**src/rtl/hazard_pkg.sv**
```systemverilog
// Shared types, constants and helpers for the forwarding / load-use hazard unit.
package hazard_pkg;

    // Forward select value meaning "take the operand from the register file".
    localparam int FWD_RF = 0;

    // Control part of a pipeline-stage entry. The destination register is kept
    // next to it in the stage arrays because its width is a module parameter.
    typedef struct packed {
        logic valid;
        logic regwrite;
        logic is_load;
    } stage_ctl_t;

    // Ceiling log2, used to size the per-port forward select.
    function automatic int clog2(input int value);
        int r;
        r = 0;
        while ((1 << r) < value) begin
            r = r + 1;
        end
        return r;
    endfunction

endpackage

```
**src/rtl/hazard_scoreboard_fwd_port_select.sv**
```systemverilog
// Per-read-port forwarding priority comparator: picks the youngest post-EX
// stage whose destination matches this port's source register.
module fwd_port_select
    import hazard_pkg::*;
#(
    parameter int REG_AW = 5,
    parameter int DEPTH  = 2,
    parameter int SELW   = clog2(DEPTH + 1)
) (
    input  logic [REG_AW-1:0]       rs_i,
    input  logic                    rs_en_i,
    input  logic                    ex_valid_i,
    input  logic [DEPTH-1:0]        src_vld_i,
    input  logic [DEPTH*REG_AW-1:0] src_rd_i,
    output logic [SELW-1:0]         sel_o
);

    // Scan oldest to youngest so the youngest (smallest k) match is left standing.
    always_comb begin
        sel_o = SELW'(FWD_RF);
        if (ex_valid_i && rs_en_i) begin
            for (int k = DEPTH; k >= 1; k--) begin
                if (src_vld_i[k-1] && (src_rd_i[(k-1)*REG_AW +: REG_AW] == rs_i)) begin
                    sel_o = SELW'(k);
                end
            end
        end
    end

endmodule

```
**src/rtl/hazard_scoreboard.sv**
```systemverilog
// Forwarding and load-use hazard unit. Tracks the destination of every issued
// instruction through EX (stage 0) and DEPTH post-EX stages, drives the EX
// operand forward selects and stalls ID when a load result is not yet
// forwardable.
module hazard_scoreboard
    import hazard_pkg::*;
#(
    parameter  int REG_AW     = 5,
    parameter  int NRD        = 2,
    parameter  int DEPTH      = 2,
    parameter  int LOAD_STAGE = 2,
    parameter  int CNT_W      = 16,
    localparam int SELW       = clog2(DEPTH + 1)
) (
    input  logic                  clk,
    input  logic                  rst_n,
    input  logic                  issue_valid,
    input  logic [REG_AW-1:0]     issue_rd,
    input  logic                  issue_regwrite,
    input  logic                  issue_is_load,
    input  logic [NRD*REG_AW-1:0] id_rs,
    input  logic [NRD-1:0]        id_rs_en,
    input  logic                  hold,
    input  logic                  flush,
    output logic [NRD*SELW-1:0]   fwd_sel,
    output logic                  stall,
    output logic [CNT_W-1:0]      stall_cnt
);

    // Stage 0 is EX, stages 1..DEPTH are the post-EX stages.
    stage_ctl_t             stg_q   [DEPTH+1];
    stage_ctl_t             stg_d   [DEPTH+1];
    logic [REG_AW-1:0]      rd_q    [DEPTH+1];
    logic [REG_AW-1:0]      rd_d    [DEPTH+1];
    logic [NRD*REG_AW-1:0]  ex_rs_q;
    logic [NRD*REG_AW-1:0]  ex_rs_d;
    logic [NRD-1:0]         ex_rs_en_q;
    logic [NRD-1:0]         ex_rs_en_d;
    logic [CNT_W-1:0]       stall_cnt_q;
    logic [CNT_W-1:0]       stall_cnt_d;

    logic [DEPTH:0]         is_src;
    logic                   load_hazard;
    logic                   capture;
    logic [DEPTH*REG_AW-1:0] post_rd;

    // An entry can forward when it is live, writes a register and that register is not x0.
    always_comb begin
        for (int s = 0; s <= DEPTH; s++) begin
            is_src[s] = stg_q[s].valid & stg_q[s].regwrite & (rd_q[s] != '0);
        end
    end

    // Load-use detection: a load that has not yet reached LOAD_STAGE cannot feed
    // the ID instruction when it enters EX on the next edge.
    always_comb begin
        load_hazard = 1'b0;
        for (int s = 0; s <= DEPTH; s++) begin
            for (int p = 0; p < NRD; p++) begin
                if ((s + 1 < LOAD_STAGE) && is_src[s] && stg_q[s].is_load &&
                    id_rs_en[p] && (id_rs[p*REG_AW +: REG_AW] == rd_q[s])) begin
                    load_hazard = 1'b1;
                end
            end
        end
    end

    assign stall     = issue_valid & ~flush & load_hazard;
    assign capture   = issue_valid & ~stall & ~flush;
    assign stall_cnt = stall_cnt_q;

    // Next state: shift the post-EX stages and fill EX with the ID instruction or a bubble.
    always_comb begin
        stg_d       = stg_q;
        rd_d        = rd_q;
        ex_rs_d     = ex_rs_q;
        ex_rs_en_d  = ex_rs_en_q;
        stall_cnt_d = stall_cnt_q;
        if (!hold) begin
            for (int k = DEPTH; k >= 1; k--) begin
                stg_d[k] = stg_q[k-1];
                rd_d[k]  = rd_q[k-1];
            end
            // A flushed EX instruction is killed rather than carried onward.
            if (flush) begin
                stg_d[1].valid = 1'b0;
            end
            stg_d[0].valid    = capture;
            stg_d[0].regwrite = issue_regwrite;
            stg_d[0].is_load  = issue_is_load;
            rd_d[0]           = issue_rd;
            ex_rs_d           = id_rs;
            ex_rs_en_d        = id_rs_en;
            if (stall && (stall_cnt_q != '1)) begin
                stall_cnt_d = stall_cnt_q + 1'b1;
            end
        end
    end

    // Control state: valid/flags and the stall counter, cleared asynchronously.
    always_ff @(posedge clk or negedge rst_n) begin
        if (!rst_n) begin
            for (int k = 0; k <= DEPTH; k++) begin
                stg_q[k] <= '0;
            end
            stall_cnt_q <= '0;
        end else begin
            stg_q       <= stg_d;
            stall_cnt_q <= stall_cnt_d;
        end
    end

    // Register addresses only matter under a valid bit, so they carry no reset.
    always_ff @(posedge clk) begin
        rd_q       <= rd_d;
        ex_rs_q    <= ex_rs_d;
        ex_rs_en_q <= ex_rs_en_d;
    end

    // Flatten the post-EX destinations for the per-port comparators.
    always_comb begin
        post_rd = '0;
        for (int k = 1; k <= DEPTH; k++) begin
            post_rd[(k-1)*REG_AW +: REG_AW] = rd_q[k];
        end
    end

    for (genvar p = 0; p < NRD; p++) begin : g_port
        fwd_port_select #(
            .REG_AW (REG_AW),
            .DEPTH  (DEPTH),
            .SELW   (SELW)
        ) u_sel (
            .rs_i       (ex_rs_q[p*REG_AW +: REG_AW]),
            .rs_en_i    (ex_rs_en_q[p]),
            .ex_valid_i (stg_q[0].valid),
            .src_vld_i  (is_src[DEPTH:1]),
            .src_rd_i   (post_rd),
            .sel_o      (fwd_sel[p*SELW +: SELW])
        );
    end

endmodule

```
**config.mk**
```make
export PLATFORM = ihp-sg13g2
export DESIGN_NAME = hazard_scoreboard
export DESIGN_NICKNAME = d
export VERILOG_FILES = /design/src/rtl/hazard_pkg.sv /design/src/rtl/hazard_scoreboard_fwd_port_select.sv /design/src/rtl/hazard_scoreboard.sv
export SDC_FILE = /design/constraint.sdc
export NUM_CORES = 1
export LEC_CHECK = 0
export BUFFER_PORTS_ARGS = -buffer_cell sg13g2_buf_2
export CAP_MARGIN = 5
export CORE_MARGIN = 20
export CORE_UTILIZATION = 40
export DETAILED_ROUTE_END_ITERATION = 16
export REMOVE_ABC_BUFFERS = 1
export SETUP_SLACK_MARGIN = 0.4
export SLEW_MARGIN = 10
export SYNTH_ARGS = -nofsm -noshare
export SYNTH_HDL_FRONTEND = slang
export SYNTH_HIERARCHICAL = 1
export SYNTH_SLANG_ARGS = --single-unit
```
**constraint.sdc**
```tcl
create_clock -name clk -period 3.8 [get_ports clk]
set_clock_uncertainty 0.15 [all_clocks]
set_input_delay 0.57 -clock clk [delete_from_list [all_inputs] [get_ports clk]]
set_output_delay 0.57 -clock clk [all_outputs]
set_load 0.02 [all_outputs]
```
==> out/qor.txt, run 1 <==
Status: finished, final reports clean
Dpl hpwl: 6160 um
Starting Density: 0.420
Routed WL per cell: 25.5 um
Max-fanout violation count: 0
Ant. Diodes: 0
CTS tree: built
CP required: 3.08 ns
Xor/xnor share of the synthesized area: 0.140
Share of the synthesized area in the top cell type: 0.537
Inserted Clock Buffers: 9
Total vias in the final route: 1,732
Clk root buf: buf_4
Die H: 147 um
Overall routing resource usage: 0.0515
Sequential fraction of the synthesis area: 0.537
Netlist Area Pre-Place: 4570 um2
Area grow syn2layout: 15.9%
Final Setup Violations: 0
Post-Layout Inst Area: 5290 um2
Area contributors post-synth: dfrbpq_1 54%, mux2_1 12%, xor2_1 7.6%
Pleak: 0.375 uW
Critical Path Sink Type: output pin
Dpl cells: 290
Die area: 21,600 um2
1st-iter DRT viols: 86
Final WL: 7780 um
Area after DPL: 5130 um2
Worst Setup Path Type: input pin to output pin
Grt total ovfl: 0
Taps Inserted: 0
Main combinational cell family by area after synthesis: simple AND/OR/NAND/NOR gates
Rel. slew slack: 0.889
Hold Crit Class: register to register
Compound-gate portion of the synthesized area: 0.0238
Clock insertion delay at the later pin of the skew report: 0.23 ns
Core ar.: 10,900 um2
Initial antenna violation count: 0
Slew Limit Fails: 0
Period utilisation layout: 0.578
Fin. Hold Viols: 0
Post-synthesis cell count: 216
Die width: 147 um
First-pass GRT wire length: 12,300 um
Unrepaired setup endpoints after global routing: no
Share of cells above drive strength 1: 0.187
Crit path time final: 2.20 ns
Peak Freq: 455 MHz
Deepest clock path buffer count: 2
Via density: 5.68
Post-DRT Antenna Nets: 0
Syn avg cell area: 21.1 um2
# hold bufs at CTS: 0
Number of post-CTS setup repair buffers: 0
CTS clk-pin slew, worst paths: 0.05 ns
Cts repair resizes: 0
Rows: 27
Max Cap Violations: 0
Non-Filler Instances: 305
Largest net degree at the start of global routing: 9
Vias in the first global route: 1,922
TritonCTS Sinks: 50
CP Max Fanout: 6
Worst vdd ir: 1610 uV
Yosys reg bits: 50
Crit path arrival time: 1.48 ns
Gp weighted congestion: 0.507
# port buffers: 44
DRT Pass-1 Iters: 4
WHS: 0.148 ns
Transition time of the tightest slew-check pin: 0.278 ns
H-tree Lvls: 3
I/O pin count: 45
DRC: 0
Unique masters post-synth: 24
Mux share of post-synthesis cell area: 0.123
Post-synthesis simple-gate area fraction: 0.144
Final setup TNS: 0 ns
Syn. warnings: 5
Fin nets: 325
Area leader, netlist: dfrbpq_1
Power density over cell area: 206 nW/um2
Critical path startpoint category: input pin
## where the power goes
group,switching (uW),internal (uW)
Sequential,33.8,751
Combinational,39.2,56.6
Clock,118,92.1
Total,191,899
## Yosys cell counts
cell      count
dfrbpq_1     50
mux2_1       31
xor2_1       24
xnor2_1      20
nand2_1      12
nor4_1       12
nor3_1       11
nand4_1       9
nand3_1       6
inv_1         5
o21ai_1       5
and3_1        4
buf_1         4
nand2b_1      4
a21oi_1       3
and2_1        3
buf_8         3
a21o_1        2
and4_2        2
nor3_2        2
a22oi_1       1
buf_4         1
nor2_1        1
tiehi         1
## critical path, stage by stage
cell,delay [ns]
buf_2,0.07
xor2_1,0.10
nor4_1,0.21
a22oi_1,0.25
nor3_1,0.15
buf_2,0.13
## layer usage
layer	part of all wire	track usage	routed length, um	vias up
Metal1	-	-	-	951
Metal2	0.54	0.130	4240	760
Metal3	0.44	0.0821	3430	19
Metal4	0.014	0	105	2
Metal5	0.00013	0	1	-
## layout by cell type, fill, tap and decap left out, types with 12 or more instances in the layout
cell type / Yosys / layout
dfrbpq_1: 50 / 50
buf_2: 0 / 44
mux2_1: 31 / 31
tiehi: 1 / 27
xor2_1: 24 / 24
xnor2_1: 20 / 20
nor4_1: 12 / 12
nand2_1: 12 / 12
buf_1: 4 / 12
## stage by stage
step	power [uW]	util	setup WS, ns
after floorplan	851	-	1.64
after global placement	889	0.471	1.61
after detailed placement	891	0.471	1.61
after CTS	1100	0.486	1.60
after global routing	1130	0.486	1.50
final	1090	0.486	1.60
## worst paths after layout
kind | start | endpoint | slack (ns) | cells past startpoint
worst max-delay path | id_rs[3] | stall | 1.60 | 6
worst min-delay path | stall_cnt[10] | stall_cnt[10] | 0.15 | 1
worst max register to register | rd_q[10] | stall_cnt[8] | 2.02 | 7
worst min register to register | stall_cnt[10] | stall_cnt[10] | 0.15 | 1
max in group asynchronous | rst_n | stall_cnt[2] | 2.63 | 3
min in group asynchronous | rst_n | stall_cnt[15] | 0.36 | 1
## logic make-up (layout without fill, tap and decap cells)
kind of cell,after synthesis,in the layout
AND/OR/NAND/NOR,66,66
other,1,27
XOR/XNOR,44,44
AO/OA/AOI/OAI,11,11
multiplexers,31,31
flip-flops,50,50
buffers and inverters,13,76
## sequential cells by signal, summed over array words and instances, names as in the netlist
register    count
stall_cnt      16
ex_rs_q        10
post_rd        10
stg_q           7
rd_q            5
ex_rs_en_q      2
## cell type report
| class | count | area (um2) |
|---|---|---|
| sequential | 50 | 2450 |
| timing repair buffer | 56 | 486 |
| inverter | 5 | 27.2 |
| fill | 627 | 5590 |
| clock inverter | 6 | 32.7 |
| clock buffer | 9 | 131 |
| multi-input combinational | 152 | 1970 |
| tie | 27 | 196 |
(Power assumes the default switching activity.)
==> run 2: changes to the inputs <==
--- a/config.mk
+++ b/config.mk
@@ -5,6 +5,7 @@
 export SDC_FILE = /design/constraint.sdc
 export NUM_CORES = 1
 export LEC_CHECK = 0
+export ABC_AREA = 1
 export BUFFER_PORTS_ARGS = -buffer_cell sg13g2_buf_2
 export CAP_MARGIN = 5
 export CORE_MARGIN = 20
==> constraint.sdc (replaced) <==
create_clock -name clk -period 1.95 [get_ports clk]
set_clock_uncertainty 0.15 [all_clocks]
set_input_delay 0.2925 -clock clk [delete_from_list [all_inputs] [get_ports clk]]
set_output_delay 0.2925 -clock clk [all_outputs]
set_load 0.02 [all_outputs]
==> run 2 against run 1 <==
Compared with the run above:
- register-to-register slack lost 1.7 ns
- largest cell class is now multi-input gates
- area after synthesis increased by 16%
- via count grew 47%
- hold slack got worse by 0.063 ns
- global-route usage grew 0.80 points
- final area is 25% higher
- critical path depth grew 10
- clock power grew 94%
- first-iteration DRC count up 45%
- sequential power increased by 92%
- critical endpoint is now stall_cnt[4]
==> out/qor.txt, run 2 <==
CP Cell Sequence: nand3_1 > buf_1 > buf_1 > buf_1 > buf_1 > buf_1 > buf_1 > buf_1 > buf_1 > buf_1 > buf_1 > buf_2 > o21ai_1 > nor2b_1 > nand3_1 > nand2_1
Final WL: 10,200 um
Hold depth: 3
Top cell family by delay on the critical path: buffers and inverters
Critical path startpoint category: register
Largest net degree at the start of global routing: 9
Power density over cell area: 328 nW/um2
Clk root buf: buf_4
Dpl hpwl: 7570 um
Rel. slew slack: 0.913
Max Cap Violations: 0
Most frequent cell after synthesis: nand2_1
Grt Metal3 use: 0.0895
Worst Setup Path Type: register to register
Final Setup Violations: 0
Overall routing resource usage: 0.0595
Routed WL per cell: 20.7 um
Metal2 wire length: 5650 um
Fin nets: 512
Routed Metal4 length: 215 um
R2R Path Start: stall_cnt[2]
CP max stage delay: 0.20 ns
Period utilisation layout: 0.849
Sequential fraction of the synthesis area: 0.465
Pleak: 0.398 uW
Final setup TNS: 0 ns
Post-synth top cells: 59 x nand2_1, 50 x dfrbpq_1, 36 x inv_1
Inserted Clock Buffers: 9
Deepest clock path buffer count: 2
Yosys reg bits: 50
Critical Path Sink Type: register
Crit path buf inv count: 11
Netlist Area Pre-Place: 5270 um2
R2R setup slack: 0.29 ns
Core ar.: 12,500 um2
First-pass GRT wire length: 16,200 um
Syn avg cell area: 14.8 um2
Share of cells above drive strength 1: 0.333
Crit path to: stall_cnt[4]
CTS tree: built
Reg-to-Reg End: stall_cnt[4]
Max FFs per register: 16
CP required: 1.92 ns
DRC: 0
Main flop type after synthesis: dfrbpq_1
Busiest grt layer: Metal2
Slowest stage cell on the critical path: dfrbpq_2
Via density: 5.17
Worst vdd ir: 4870 uV
R2r worst-path depth: 16
DR WL Metal3: 4340 um
Transition time of the tightest slew-check pin: 0.218 ns
Initial antenna violation count: 0
Rows: 29
Slew Limit Fails: 0
Critical path depth in cells: 16
Gp weighted congestion: 0.482
Post-DRT Antenna Nets: 0
Starting Density: 0.421
Peak Freq: 604 MHz
Area grow syn2layout: 25.6%
Crit path arrival time: 1.62 ns
Unique masters post-synth: 28
CTS clk-pin slew, worst paths: 0.05 ns
Max-fanout violation count: 0
Total vias in the final route: 2,546
Crit path time final: 1.66 ns
Critical path origin: stall_cnt[2]
Most frequent cells in the layout: 49 x buf_1, 48 x nand2_1, 46 x buf_2, 44 x nand2_2, 36 x inv_1
Hold Crit Class: input pin to register
DRT Pass-1 Iters: 4
Vias in the first global route: 2,595
Area contributors post-synth: dfrbpq_1 46%, nand2_1 8.1%, nand2_2 6.8%
Area leader, netlist: dfrbpq_1
Share of the synthesized area in the top cell type: 0.465
Grt total ovfl: 0
Metal2 Usage GRT: 0.157
Clock insertion delay at the later pin of the skew report: 0.23 ns
Syn. warnings: 5
Commonest non-fill, non-tap cell in the layout: buf_1
1st-iter DRT viols: 125
Cell mode on critical path: buf_1
Taps Inserted: 0
H-tree Lvls: 3
Ant. Diodes: 0
Unrepaired setup endpoints after global routing: yes
Die area: 24,000 um2
Fin. Hold Viols: 0
CP Max Fanout: 3
# port buffers: 44
Grt Metal4 use: 0
Status: finished, final reports clean
TritonCTS Sinks: 50
Post-synthesis cell count: 357
Die width: 155 um
Total power: 2170 uW
I/O pin count: 45
Die H: 155 um
-- run 2: worst min path at each step --
stage | to | slack, ns | from
floorplan | stg_q[4] | 0.11 | stg_q[4]
finish | rd_q[13] | 0.09 | issue_rd[3]
global placement | stg_q[2] | 0.12 | stg_q[2]
detailed placement | stg_q[2] | 0.13 | stg_q[2]
CTS | stg_q[7] | 0.08 | issue_regwrite
global route | rd_q[11] | 0.07 | issue_rd[1]
-- run 2: routing by layer --
layer,vias up,share of wire
Metal4,0,0.021
Metal1,1411,-
Metal5,-,0
Metal2,1093,0.55
Metal3,42,0.43
-- run 2: logic make-up (layout without fill, tap and decap cells) --
kind of cell	count (synthesis)	after routing	share of synthesized area
AOI/OAI and AO/OA	34	34	0.0609
xor gates and xnor gates	12	12	0.0330
buffers and inverters	56	165	0.0778
DFF	50	50	0.465
muxes	13	13	0.0447
other	1	27	0.00138
and+or+nand+nor	191	191	0.318
-- run 2: power by group --
part,switching (uW),internal [uW]
sequential,50.1,1460
combinational,139,110
clock,228,180
-- run 2: cell type report --
cell class,count,area (um2)
Fill cell,743,5900
Multi-Input combinational cell,250,2500
Sequential cell,50,2480
Timing Repair Buffer,103,983
Inverter,47,301
Tie cell,27,196
Clock buffer,9,131
Clock inverter,6,32.7
-- run 2: per-stage QoR --
stage | std cells | worst slack, ns | instance area (um2) | hold WS [ns] | util
2_1_floorplan | 374 | -0.210 | 5330 | 0.112 | -
3_3_place_gp | 437 | 0.238 | 5880 | 0.124 | 0.470
3_5_place_dp | 437 | 0.173 | 5880 | 0.126 | 0.470
4_1_cts | 485 | 0.331 | 6480 | 0.0764 | 0.518
5_1_grt | 492 | 0.147 | 6620 | 0.0744 | 0.529
6_report | 492 | 0.295 | 6620 | 0.0853 | 0.529
-- run 2: worst min-delay path, stage by stage --
cell and delay, ns:
buf_2 0.06, nor2_1 0.05, a21oi_1 0.03
-- run 2: timing repair --
action | 4_1_cts | 5_1_grt
pin swaps | 16 | 19
cloned | 0 | 0
setup buffers | 33 | 7
endpoints found under the setup margin | 21 | 21
hold buffers | 0 | 0
gates resized for setup | 46 | 17
==> run 3: changes to the inputs <==
==> constraint.sdc (replaced) <==
create_clock -name clk -period 1.6 [get_ports clk]
set_clock_uncertainty 0.15 [all_clocks]
set_input_delay 0.24 -clock clk [delete_from_list [all_inputs] [get_ports clk]]
set_output_delay 0.24 -clock clk [all_outputs]
set_load 0.02 [all_outputs]
==> run 3 against run 2 <==
Compared with the run above:
- the run now ends with negative setup slack unresolved
- via count fell by 2.9%
- first-iteration DRC count fell by 1.6%
- maximum frequency rose by 0.73%
- critical endpoint is now stall_cnt[9]
==> out/qor.txt, run 3 (same netlist as run 2, synthesis figures left out) <==
Most frequent cells in the layout: 53 x nand2_1, 48 x buf_2, 41 x buf_1, 39 x nand2_2, 39 x dfrbpq_1
Die width: 155 um
R2R setup slack: -0.04 ns
Transition time of the tightest slew-check pin: 0.222 ns
Taps Inserted: 0
Hold Crit Class: input pin to register
Max Cap Violations: 0
Power density over cell area: 406 nW/um2
Routed WL per cell: 20.4 um
Final Worst Setup Slack: -0.0433 ns
Final Setup Violations: 15
Rel. slew slack: 0.912
Total power: 2660 uW
Slew Limit Fails: 0
Vias in the first global route: 2,520
Clk root buf: buf_4
Share of cells above drive strength 1: 0.315
CP required: 1.57 ns
Hold depth: 3
Initial antenna violation count: 0
DRC: 0
Layout fillers: 740
Reg-to-Reg End: stall_cnt[9]
Pre-CTS setup slack: -0.0569 ns
Core ar.: 12,500 um2
CTS clk-pin slew, worst paths: 0.05 ns
Final WL: 9990 um
Min-delay src: issue_rd[3]
Commonest non-fill, non-tap cell in the layout: nand2_1
TritonCTS Sinks: 50
Area grow syn2layout: 24.4%
Ant. Diodes: 0
Failing checks: negative setup slack
Fin nets: 509
# port buffers: 44
First-pass GRT wire length: 15,700 um
1st-iter DRT viols: 123
Dpl hpwl: 7710 um
Deepest clock path buffer count: 2
Worst vdd ir: 4220 uV
Peak Freq: 609 MHz
Die area: 24,000 um2
Worst Setup Path Type: register to register
Crit path time final: 1.64 ns
Pleak: 0.402 uW
Total vias in the final route: 2,471
Non-Filler Instances: 489
Overall routing resource usage: 0.0588
Largest net degree at the start of global routing: 9
Max FFs per register: 16
Inserted Clock Buffers: 9
Dpl cells: 456
Crit path arrival time: 1.61 ns
Critical Path Sink Type: register
Grt total ovfl: 0
Via density: 5.05
R2R Path Start: stall_cnt[1]
Unrepaired setup endpoints after global routing: yes
Period utilisation layout: 1.03
CTS tree: built
I/O pin count: 45
Utilization after layout: 0.524
DRT Pass-1 Iters: 4
Fin. Hold Viols: 0
End of the worst hold path: rd_q[13]
H-tree Lvls: 3
Clock insertion delay at the later pin of the skew report: 0.24 ns
Max-fanout violation count: 0
Post-DRT Antenna Nets: 0
Gp weighted congestion: 0.484
Status: finished, violations left
Die H: 155 um
Critical path startpoint category: register
CP Max Fanout: 4
R2r worst-path depth: 13
Starting Density: 0.421
Rows: 29
WHS: 0.0218 ns
## run 3: cell types whose count changed in the layout (fill, tap and decap cells not counted), moves of 3 or more
cell / change
dlygate4sd3_1: +3
buf_1: -8
nand2_2: -5
dfrbpq_2: -5
dfrbpq_1: +5
nand2_1: +5
## run 3: timing repair
item,CTS,global route
endpoints found under the setup margin,21,21
resized for setup,32,12
setup buffers,12,3
endpoints found under the hold margin,0,3
pin swaps,16,10
hold buffers,0,3
## run 3: stage by stage
stage	TNS, ns	cell area (um2)
2_1_floorplan	-7.32	5330
3_3_place_gp	0	6030
3_5_place_dp	-0.243	6030
4_1_cts	-0.270	6420
5_1_grt	-3.24	6560
6_report	-0.412	6560
## run 3: final cells by class
type                            instances  area (um2)  area share
Clock buffer                            9         131      0.0199
Sequential cell                        50        2470       0.377
Multi-Input combinational cell        250        2480       0.378
Tie cell                               27         196      0.0299
Inverter                               47         299      0.0457
Clock inverter                          6        32.7     0.00498
Timing Repair Buffer                  100         953       0.145
## run 3: worst max-delay path by stage
stage	startpoint	endpoint	depth (start not counted)
finish	stall_cnt[1]	stall_cnt[9]	13
global route	stall_cnt[0]	stall_cnt[6]	13
CTS	stall_cnt[2]	stall_cnt[7]	13
detailed placement	id_rs[6]	stall_cnt[9]	14
global placement	id_rs[6]	stall_cnt[6]	13
floorplan	stall_cnt[1]	stall_cnt[0]	10
## run 3: critical path: stages (launching register included)
cell	delay (ns)
dfrbpq_1	0.19
nand3_1	0.14
nor3_2	0.12
nand4_1	0.12
buf_2	0.11
nor3_2	0.08
nand3_1	0.11
nor2b_1	0.08
nand3_1	0.10
buf_2	0.12
buf_8	0.08
nand2_2	0.03
nand2_2	0.05
nand2_2	0.03
## run 3: power by group
part	internal [uW]	switching [uW]	total (uW)
combinational	141	172	313
sequential	1780	57.7	1840
clock	219	289	508
total	2140	519	2660
## run 3: metal layers
metal / vias to the layer above / global-route usage / part of all wire / wire length (um)
Metal5: - / 0 / 0 / 0
Metal4: 0 / 0 / 0.019 / 192
Metal3: 27 / 0.0917 / 0.44 / 4400
Metal2: 1048 / 0.150 / 0.54 / 5390
Metal1: 1396 / - / - / -
